[config.mk]
export PLATFORM = ihp-sg13g2
export DESIGN_NAME = ex_div_ctrl
export DESIGN_NICKNAME = d
export VERILOG_FILES = /design/src/rtl/ex_div_ctrl.sv
export SDC_FILE = /design/constraint.sdc
export NUM_CORES = 1
export LEC_CHECK = 0
export BUFFER_PORTS_ARGS = -buffer_cell sg13g2_buf_1
export CORE_MARGIN = 20
export CORE_UTILIZATION = 55
export CTS_BUF_LIST = sg13g2_buf_16
export CTS_CLUSTER_SIZE = 5
export DETAILED_ROUTE_END_ITERATION = 8
export PLACE_DENSITY = 0.79
export REMOVE_ABC_BUFFERS = 1
export SYNTH_ARGS = -nofsm -noshare
export SYNTH_HDL_FRONTEND = slang
export SYNTH_SLANG_ARGS = --single-unit
[constraint.sdc]
create_clock -name clk -period 3.52 [get_ports clk]
set_input_delay 1.056 -clock clk [delete_from_list [all_inputs] [get_ports clk]]
set_output_delay 1.056 -clock clk [all_outputs]
set_load 0.005 [all_outputs]
[src/rtl/ex_div_ctrl.sv]
// ex_div_ctrl: multi-cycle radix-2 restoring divide sequencer for the EX stage.
// Returns {remainder, quotient} and stalls the pipeline while a divide is running.
module ex_div_ctrl #(
    parameter int WIDTH = 32,
    parameter int CNT_W = 6
) (
    input  logic                 clk,
    input  logic                 rst,
    input  logic                 signed_div_i,
    input  logic [WIDTH-1:0]     opdata1_i,
    input  logic [WIDTH-1:0]     opdata2_i,
    input  logic                 start_i,
    input  logic                 annul_i,
    output logic [2*WIDTH-1:0]   result_o,
    output logic                 ready_o,
    output logic                 stallreq_o
);
    typedef enum logic [1:0] {S_FREE, S_BYZERO, S_ON, S_END} state_t;

    state_t             state_q;
    logic [CNT_W-1:0]   cnt_q;
    logic [2*WIDTH-1:0] work_q, work_d;
    logic [WIDTH-1:0]   div_q, a_abs, b_abs, quot, rem;
    logic [WIDTH:0]     trial;
    logic               qneg_q, rneg_q, go;

    always_comb begin
        go     = start_i & ~annul_i;
        a_abs  = (signed_div_i & opdata1_i[WIDTH-1]) ? -opdata1_i : opdata1_i;
        b_abs  = (signed_div_i & opdata2_i[WIDTH-1]) ? -opdata2_i : opdata2_i;
        // a negative trial (top bit set) means the divisor did not fit: restore by shifting only
        trial  = work_q[2*WIDTH-1:WIDTH-1] - {1'b0, div_q};
        work_d = trial[WIDTH] ? {work_q[2*WIDTH-2:0], 1'b0}
                              : {trial[WIDTH-1:0], work_q[WIDTH-2:0], 1'b1};
        quot   = qneg_q ? -work_d[WIDTH-1:0] : work_d[WIDTH-1:0];
        rem    = rneg_q ? -work_d[2*WIDTH-1:WIDTH] : work_d[2*WIDTH-1:WIDTH];
    end

    assign stallreq_o = start_i & ~ready_o & ~annul_i;

    always_ff @(posedge clk or negedge rst) begin
        if (!rst) begin
            state_q  <= S_FREE;
            cnt_q    <= '0;
            work_q   <= '0;
            div_q    <= '0;
            qneg_q   <= 1'b0;
            rneg_q   <= 1'b0;
            result_o <= '0;
            ready_o  <= 1'b0;
        end else begin
            case (state_q)
                S_FREE: begin
                    ready_o  <= 1'b0;
                    result_o <= '0;
                    if (go) begin
                        state_q <= (opdata2_i == '0) ? S_BYZERO : S_ON;
                        cnt_q   <= '0;
                        work_q  <= {{WIDTH{1'b0}}, a_abs};
                        div_q   <= b_abs;
                        rneg_q  <= signed_div_i & opdata1_i[WIDTH-1];
                        qneg_q  <= signed_div_i & (opdata1_i[WIDTH-1] ^ opdata2_i[WIDTH-1]);
                    end
                end
                S_BYZERO: begin
                    if (!go) begin
                        state_q <= S_FREE;
                    end else begin
                        state_q  <= S_END;
                        ready_o  <= 1'b1;
                        result_o <= '0;
                    end
                end
                S_ON: begin
                    if (!go) begin
                        state_q <= S_FREE;
                    end else begin
                        work_q <= work_d;
                        cnt_q  <= cnt_q + 1'b1;
                        if (cnt_q == CNT_W'(WIDTH-1)) begin
                            state_q  <= S_END;
                            ready_o  <= 1'b1;
                            result_o <= {rem, quot};
                        end
                    end
                end
                default: begin
                    if (!go) begin
                        state_q  <= S_FREE;
                        ready_o  <= 1'b0;
                        result_o <= '0;
                    end
                end
            endcase
        end
    end
endmodule

==> impl_metrics.ini, run 1 <==
[timing]
period_share = 0.950
period_needed_ns = 3.34
slew_violations = 0
setup_viol = 0
whs_ns = 0.278
fin_setup_tns_ns = 0
fanout_violations = 1
worstMarginPinSlew_ns = 0.456
hold_viol = 0
fmax_ghz = 0.299
relSlewSlack = 0.818
fin_skew_ns = 0.0117

[critical_path]
arrival_ns = 3.50
crit_family = simple AND/OR/NAND/NOR gates
crit_type = flop to flop
critPathSlowestCell = dfrbpq_1
critPathLaunchType = flop
slowest_delay_ns = 0.26
cp_cell_sequence = nand2b_1, nand4_1, a221oi_1, buf_2, nand2b_1, a21o_1, nand3b_1, nand3_1, buf_2, nand4_1, nor4_1, buf_2, nand4_1, nor4_1, nand2b_1, o21ai_1, xnor2_1, o21ai_1
crit_buf_inv = 3
required_ns = 3.68
critPathMaxFanout = 8
endpoint_kind = flop

[floorplan]
start_util = 0.567
core_area_um2 = 41200
dieArea_um2 = 60500
io_pins = 135
die_h_um = 246
rows = 53
taps = 0
chipWidth_um = 246

[global_route]
grt-ovfl-total = 0
grt_first_pass_wirelength_mm = 78.1
grtUsageTotal = 0.108
grt_antenna_before_repair = 0
grt_start_max_net_pins = 17
grt_pass1_vias = 11904

[detailed_routing]
drt_first_pass_iters = 5
drc = 0
initialDrtViolationCount = 1004
wl_mm = 50.1
vias = 12398
drtAntennaViolNets = 0
wl_per_cell_um = 26.4
routed_via_density = 6.55

[synth]
syn_area_um2 = 23300
synth_top_area_cell = dfrbpq_1
yosys-top-cells-area = dfrbpq_1 36%, o21ai_1 8.4%, xnor2_1 7.4%
dominantRegCellSynth = dfrbpq_1
synth-seq-cells = 171
yosysWarnings = 1
synth_cell_types = 36
synth_top_cell_area_share = 0.359
ys_seq_area_frac = 0.359
syn_avg_cell_area_um2 = 13.4
synth_cells = 1739

[cts]
numCtsBuffers = 49
root_buffer = buf_16
cts.sinks = 171
cts_hold_buffers = 0
htreeDepth = 5
clk_pin_slew_ns = 0.02
tritoncts = built
clk_latency_ns = 0.29
clock_path_buffers = 3

[cells_and_area]
num-nets-final = 1953
n_fill_cell = 2128
area_growth_pct = 11.6
stdcell_count = 1893
final_core_util = 0.633
drive_above_1_share = 0.0412
antenna_cells = 0
design_area_um2 = 26100

[outcome]
violations = fanout limit
status = finished with violations

[worst_hold_path]
hold_path.class = flop to flop

[place]
port_buffers = 134
dp.cells = 1830
dpl-instance-area_um2 = 23700
hpwl_mm = 39.0
gp_congestion = 0.545

[power_and_ir_drop]
power.density_nw_per_um2 = 250
total_leakage_power_uw = 1.10
vdd_drop_max_v = 0.00452

[flow_run]
maxCapViolations = 0
## state kept, by name, indices dropped and copies added (netlist names)
register  flops
cnt_q         6
work_q       64
state_q       2
ready_o       1
result_o     64
rneg_q        1
qneg_q        1
div_q        32
## path summary, 6_finish.rpt
| check | start | end | slack, ns | cells past startpoint |
|---|---|---|---|---|
| max in group asynchronous | rst | result_o[32]$_DFFE_PN0P_ | 1.56 | 4 |
| max | work_q[36]$_DFFE_PN0P_ | result_o[29]$_DFFE_PN0P_ | 0.18 | 18 |
| min in group asynchronous | rst | work_q[62]$_DFFE_PN0P_ | 1.31 | 2 |
| min reg2reg | result_o[61]$_DFFE_PN0P_ | result_o[61]$_DFFE_PN0P_ | 0.28 | 2 |
| max reg2reg | work_q[36]$_DFFE_PN0P_ | result_o[29]$_DFFE_PN0P_ | 0.18 | 18 |
| min | result_o[61]$_DFFE_PN0P_ | result_o[61]$_DFFE_PN0P_ | 0.28 | 2 |
## worst register-to-register path, delay by kind of cell, from the launching register on
family                 cells  stage delay [ns]
flip-flops                 1             0.26
XOR/XNOR                   1             0.14
buffers and inverters      3             0.50
AO/OA/AOI/OAI              4             0.59
AND/OR/NAND/NOR           10             1.71
## logic make-up (layout without fill, tap and decap cells)
kind of cell | count (synthesis) | in the layout | share of synthesized area
flip-flops | 171 | 171 | 0.359
multiplexers | 9 | 9 | 0.00700
XOR/XNOR | 184 | 184 | 0.114
AND/OR/NAND/NOR | 677 | 677 | 0.250
AO/OA/AOI/OAI | 402 | 402 | 0.170
buffers and inverters | 296 | 450 | 0.0989
## placed cells by master, fill, tap and decap left out, types with 9 or more instances in the layout
master / instances
buf_1: 286
o21ai_1: 216
nand2_1: 214
dfrbpq_1: 171
nor2_1: 145
xnor2_1: 119
inv_1: 100
a21oi_1: 90
xor2_1: 65
nand2b_1: 61
buf_16: 49
nand3_1: 42
a22oi_1: 42
a221oi_1: 28
or2_1: 28
nor3_1: 27
nor2b_1: 26
and2_1: 26
nor4_1: 25
a21o_1: 23
nand4_1: 22
nand3b_1: 17
or3_1: 15
and3_1: 9
mux2_1: 9
buf_2: 9
## Yosys cell counts, drive strengths merged, types with 30 or more instances
library cell,n
a21oi,93
xor2,65
nor4,30
dfrbpq,171
inv,91
nand2b,61
buf,203
xnor2,119
a22oi,42
o21ai,216
nor2,147
nand3,42
nand2,216
## per-stage QoR
step	setup slack (ns)	total power [uW]
floorplan	-0.156	3440
global placement	0.0415	3680
detailed placement	-0.0205	3700
CTS	0.151	6510
global route	-0.0401	6710
finish	0.176	6510
## report_power, final
part | internal [uW] | switching, uW
logic | 321 | 484
clock network | 2020 | 772
registers | 2800 | 116
## metal layers
layer   GRT usage  vias up  share of wire  wire, um
Metal5          0        -        0.00062        31
Metal4    0.00100        2          0.054      2690
Metal3      0.164      488           0.43     21600
Metal2      0.277     5715           0.51     25700
Metal1          -     6193              -         -
## final cells by class
class / instances / area, um2 / share of cell area
clock buffer: 49 / 2220 / 0.0853
clock inverter: 11 / 59.9 / 0.00230
inverter: 91 / 499 / 0.0192
multi-input combinational: 1272 / 12700 / 0.486
sequential: 171 / 8380 / 0.322
timing repair buffer: 299 / 2230 / 0.0857
## repair_timing
action / in CTS / in global routing
endpoints found under the setup margin: 0 / 13
setup buffers: 0 / 3
resized for setup: 0 / 3
No activity file was read; power rests on OpenSTA's default activity.
==> run 2, diff against run 1 <==
--- a/config.mk
+++ b/config.mk
@@ -6,13 +6,13 @@
 export NUM_CORES = 1
 export LEC_CHECK = 0
 export BUFFER_PORTS_ARGS = -buffer_cell sg13g2_buf_1
-export CORE_MARGIN = 20
+export CORE_MARGIN = 22
 export CORE_UTILIZATION = 55
 export CTS_BUF_LIST = sg13g2_buf_16
 export CTS_CLUSTER_SIZE = 5
 export DETAILED_ROUTE_END_ITERATION = 8
+export HOLD_SLACK_MARGIN = 0.03
 export PLACE_DENSITY = 0.79
-export REMOVE_ABC_BUFFERS = 1
 export SYNTH_ARGS = -nofsm -noshare
 export SYNTH_HDL_FRONTEND = slang
 export SYNTH_SLANG_ARGS = --single-unit
==> run 2 against run 1 <==
Effect of this change:
- the flow still finishes with violations (fanout limit)
- count of clock-buffer cells in the layout unchanged
- non-clock buffer count grew 27
- setup slack got worse by 0.014 ns
- power increased by 0.92%
- global-route usage rose by 0.31 points
- clock skew is 0.0065 ns higher
- sequential cell count unchanged
- via count grew 1.2%
- utilization shrank 0.80 points
- clock power is essentially flat
- sequential share of layout area shrank 0.27 points
- critical endpoint is now state_q[0]$_DFFE_PN0P_
- largest power group unchanged
==> impl_metrics.ini, run 2 (synthesized netlist as in run 1, its figures left out) <==
[outcome]
status = finished with violations
violations = fanout limit

[floorplan]
dieArea_um2 = 62500
taps = 0
die_h_um = 250
rows = 54
chipWidth_um = 250
start_util = 0.555
core_area_um2 = 42000
io_pins = 135

[flow_run]
maxCapViolations = 0

[critical_path]
critPathMaxFanout = 3
cp_cell_sequence = buf_2, nor4_2, buf_8, and4_1, nand3_1, or3_1, or3_1, nor4_2, nand2b_1, or2_1, or4_1, or2_1, nor3_2, nand3b_1, buf_1, or2_1, or3_1, a21oi_1
r2r-start = work_q[50]$_DFFE_PN0P_
endpoint_kind = flop
critPathLaunchType = input pin
arrival_ns = 3.52
slowest_delay_ns = 0.22
r2r_setup_slack_ns = 0.24
critPathSlowestCell = nor4_2
cp-startpoint = opdata2_i[1]
required_ns = 3.69
crit_type = input pin to flop

[power_and_ir_drop]
power_uw = 6570
vdd_drop_max_v = 0.00488
total_leakage_power_uw = 1.15
power.density_nw_per_um2 = 250

[timing]
period_needed_ns = 3.36
setup_viol = 0
slew_violations = 0
fanout_violations = 1
hold_viol = 0
rsz0062_at_grt = true
fin_skew_ns = 0.0181
fmax_ghz = 0.298
worstMarginPinSlew_ns = 0.540
period_share = 0.954
relSlewSlack = 0.785

[detailed_routing]
drtAntennaViolNets = 0
drt_first_pass_iters = 5
metal2Wirelength_mm = 25.6
initialDrtViolationCount = 736
drc = 0
wl_per_cell_um = 27.6
vias = 12543
metal4_length_mm = 3.13
metal3_length_mm = 24.1
wl_mm = 52.9
routed_via_density = 6.53

[cells_and_area]
num-nets-final = 1980
final_common_cell = buf_1
antenna_cells = 0
final_core_util = 0.625
largestRegisters = result_o: 64 flops, work_q: 64 flops, div_q: 32 flops
final_cell_mix = 311 x buf_1, 216 x o21ai_1, 215 x nand2_1
area_growth_pct = 12.6
drive_above_1_share = 0.0427
n_fill_cell = 2173

[cts]
clk_latency_ns = 0.30
clock_path_buffers = 3
cts.sinks = 171
root_buffer = buf_16
numCtsBuffers = 49
htreeDepth = 5
clk_pin_slew_ns = 0.02
tritoncts = built

[place]
port_buffers = 134
gp_congestion = 0.517
hpwl_mm = 41.3

[worst_hold_path]
min_from = result_o[40]$_DFFE_PN0P_
hold_path.class = flop to flop

[synth]
synth_nets = 1808

[global_route]
grt_start_max_net_pins = 17
grt-ovfl-total = 0
grtUsageTotal = 0.111
grt_pass1_vias = 12031
grt_antenna_before_repair = 0
grt_first_pass_wirelength_mm = 81.1
-- run 2: worst paths after layout --
path / endpoint / depth (start not counted)
min in group asynchronous: work_q[29]$_DFFE_PN0P_ / 1
max: state_q[0]$_DFFE_PN0P_ / 18
max in group asynchronous: result_o[56]$_DFFE_PN0P_ / 4
min: result_o[40]$_DFFE_PN0P_ / 2
min reg2reg: result_o[40]$_DFFE_PN0P_ / 2
max reg2reg: result_o[63]$_DFFE_PN0P_ / 17
-- run 2: layout make-up --
cell class	count	area, um2	share of cell area
clock buffers	49	2220	0.0846
inverters	91	499	0.0190
clock inverters	11	59.9	0.00228
repair buffers	326	2420	0.0921
multi-input cells	1272	12700	0.483
flip-flops and latches	171	8380	0.319
-- run 2: metrics by stage --
step | setup WS (ns) | setup TNS, ns | cells | cell area, um2 | hold WS (ns)
final | 0.162 | 0 | 1920 | 26300 | 0.277
after global routing | -0.0830 | -0.139 | 1920 | 26300 | 0.294
after CTS | 0.138 | 0 | 1910 | 26200 | 0.280
after detailed placement | -0.209 | -0.972 | 1850 | 23900 | 0.274
after global placement | -0.227 | -1.07 | 1849 | 23900 | 0.270
after floorplan | 0.0463 | 0 | 1739 | 23300 | 0.270
-- run 2: worst max-delay path, delay by kind of cell --
kind                   cells  cell delay (ns)
buffers and inverters      3             0.30
AND/OR/NAND/NOR           14             2.10
AO/OA/AOI/OAI              1             0.06
-- run 2: report_power, final --
part           internal, uW  switching, uW
registers              2800            115
logic                   330            506
clock network          2030            801
-- run 2: routing by layer --
metal   GRT usage  share of wire  vias to the layer above
Metal1          -              -                     6244
Metal2      0.270           0.48                     5783
Metal3      0.179           0.46                      510
Metal4    0.00311          0.059                        6
Metal5          0         0.0012                        -
-- run 2: repair_timing --
| action | 4_1_cts | 5_1_grt |
|---|---|---|
| hold buffers | 0 | 0 |
| setup buffers | 0 | 10 |
| gates resized for setup | 0 | 6 |
| setup endpoints to repair | 0 | 19 |
==> run 3, diff against run 2 <==
--- a/config.mk
+++ b/config.mk
@@ -11,6 +11,7 @@
 export CTS_BUF_LIST = sg13g2_buf_16
 export CTS_CLUSTER_SIZE = 5
 export DETAILED_ROUTE_END_ITERATION = 8
+export GPL_ROUTABILITY_DRIVEN = 0
 export HOLD_SLACK_MARGIN = 0.03
 export PLACE_DENSITY = 0.79
 export SYNTH_ARGS = -nofsm -noshare
==> constraint.sdc (replaced) <==
create_clock -name clk -period 3.52 [get_ports clk]
set_input_delay 0.352 -clock clk [delete_from_list [all_inputs] [get_ports clk]]
set_output_delay 0.352 -clock clk [all_outputs]
set_load 0.005 [all_outputs]
==> run 3 against run 2 <==
Effect of this change:
- the run still ends with fanout limit unresolved
- first-iteration DRC count increased by 12%
- non-clock buffer count decreased by 48
- sequential share of layout area increased by 0.52 points
- die area unchanged
- clock skew decreased by 0.0030 ns
==> impl_metrics.ini, run 3 (synthesized netlist as in run 1, its figures left out) <==
[critical_path]
crit_type = flop to flop
arrival_ns = 3.46
critPathMaxFanout = 8
r2r-start = div_q[0]$_DFFE_PN0P_
cp-startpoint = div_q[0]$_DFFE_PN0P_
r2r_setup_slack_ns = 0.21
critPathLaunchType = flop
required_ns = 3.67
endpoint_kind = flop

[floorplan]
dieArea_um2 = 62500
taps = 0
io_pins = 135
chipWidth_um = 250
die_h_um = 250
rows = 54
start_util = 0.555
core_area_um2 = 42000

[flow_run]
maxCapViolations = 0

[timing]
setup_viol = 0
period_needed_ns = 3.31
rsz0062_at_grt = false
hold_viol = 0
fmax_ghz = 0.302
timing.final.ws_setup_ns = 0.208
slew_violations = 0
worstMarginPinSlew_ns = 0.546
fin_skew_ns = 0.0152
period_share = 0.941
relSlewSlack = 0.782
fanout_violations = 1
fin_setup_tns_ns = 0

[global_route]
grt_start_max_net_pins = 17
grt_pass1_vias = 12202
grt_first_pass_wirelength_mm = 80.9
grt_antenna_before_repair = 0
grt-ovfl-total = 0
grtUsageTotal = 0.110

[worst_hold_path]
hold_path.class = flop to flop
min_from = result_o[25]$_DFFE_PN0P_

[cells_and_area]
design_area_um2 = 25900
n_fill_cell = 2174
stdcell_count = 1872
num-nets-final = 1932
final_common_cell = buf_1
drive_above_1_share = 0.0369
final_core_util = 0.615
largestRegisters = result_o: 64 flops, work_q: 64 flops, div_q: 32 flops
antenna_cells = 0
final_cell_mix = 273 x buf_1, 216 x o21ai_1, 215 x nand2_1
area_growth_pct = 10.8

[detailed_routing]
wl_mm = 52.3
wl_per_cell_um = 27.9
initialDrtViolationCount = 822
drc = 0
routed_via_density = 6.60
drt_first_pass_iters = 5
vias = 12358
drtAntennaViolNets = 0

[power_and_ir_drop]
power.density_nw_per_um2 = 254
p_sw_uw = 1420
p_int_uw = 5140
seq_power_share = 0.444
combPwrFrac = 0.125
swShare = 0.216
power_frac_clock = 0.431
total_leakage_power_uw = 1.17
vdd_drop_max_v = 0.0145

[place]
port_buffers = 134
dpl-instance-area_um2 = 23500
hpwl_mm = 41.0
dp_slack_ns = 0.234
dp.cells = 1808

[cts]
root_buffer = buf_16
cts.sinks = 171
clk_pin_slew_ns = 0.02
tritoncts = built
numCtsBuffers = 49
clock_path_buffers = 3
clk_latency_ns = 0.30
htreeDepth = 5
cts_hold_buffers = 0

[synth]
synth_nets = 1808

[outcome]
violations = fanout limit
status = finished with violations
[run 3: cell types whose count changed in the layout (fill, tap and decap cells not counted)]
cell,delta
nor3_1,+1
nor3_2,-1
nor4_1,+2
buf_2,-7
buf_4,-2
buf_8,-1
nor4_2,-2
buf_1,-38
[run 3: worst max-delay path, stage by stage (launching register included)]
cell and delay [ns]:
dfrbpq_1 0.24, nand2b_1 0.12, a21oi_1 0.11, buf_1 0.15, a221oi_1 0.27, o21ai_1 0.16
buf_1 0.18, a221oi_1 0.36, nor2_1 0.13, xnor2_1 0.18, a21o_1 0.17, a221oi_1 0.08
or4_1 0.27, nor4_2 0.27, and2_1 0.18, a21oi_2 0.07, xor2_1 0.12, o21ai_1 0.11
[run 3: final timing paths]
| path | to | cells after the start |
|---|---|---|
| setup / recovery | result_o[63]$_DFFE_PN0P_ | 17 |
| hold / removal | result_o[25]$_DFFE_PN0P_ | 2 |
| setup reg to reg | result_o[63]$_DFFE_PN0P_ | 17 |
| hold reg to reg | result_o[25]$_DFFE_PN0P_ | 2 |
| max in group asynchronous | div_q[9]$_DFFE_PN0P_ | 5 |
| min in group asynchronous | work_q[5]$_DFFE_PN0P_ | 1 |
[run 3: power groups by stage]
stage | sequential, uW | clock [uW] | combinational [uW]
floorplan | 2840 | 0 | 684
global placement | 2920 | 0 | 774
detailed placement | 2920 | 0 | 794
CTS | 2910 | 2820 | 805
global route | 2930 | 2910 | 903
finish | 2910 | 2820 | 820
[run 3: per-stage QoR]
step / hold slack (ns) / power [uW]
after floorplan: 0.270 / 3520
final: 0.278 / 6560
after CTS: 0.277 / 6530
after detailed placement: 0.275 / 3720
after global routing: 0.291 / 6740
after global placement: 0.270 / 3700
[run 3: repair_timing]
| item | 4_1_cts | 5_1_grt |
|---|---|---|
| resized for setup | 0 | 1 |
| setup endpoints to repair | 0 | 15 |
| setup buffers | 0 | 4 |
[run 3: per-layer routing]
layer | global-route usage | vias to the layer above | wire length, um
Metal5 | 0 | - | 17
Metal4 | 0.00410 | 4 | 2910
Metal3 | 0.184 | 472 | 24500
Metal2 | 0.259 | 5736 | 24800
Metal1 | - | 6146 | -
[run 3: layout make-up]
| type | instances | area (um2) | area share |
|---|---|---|---|
| inverter | 91 | 499 | 0.0193 |
| clock buffer | 49 | 2220 | 0.0860 |
| timing repair buffer | 278 | 2030 | 0.0784 |
| multi-input combinational | 1272 | 12700 | 0.490 |
| clock inverter | 11 | 59.9 | 0.00232 |
| sequential | 171 | 8380 | 0.324 |
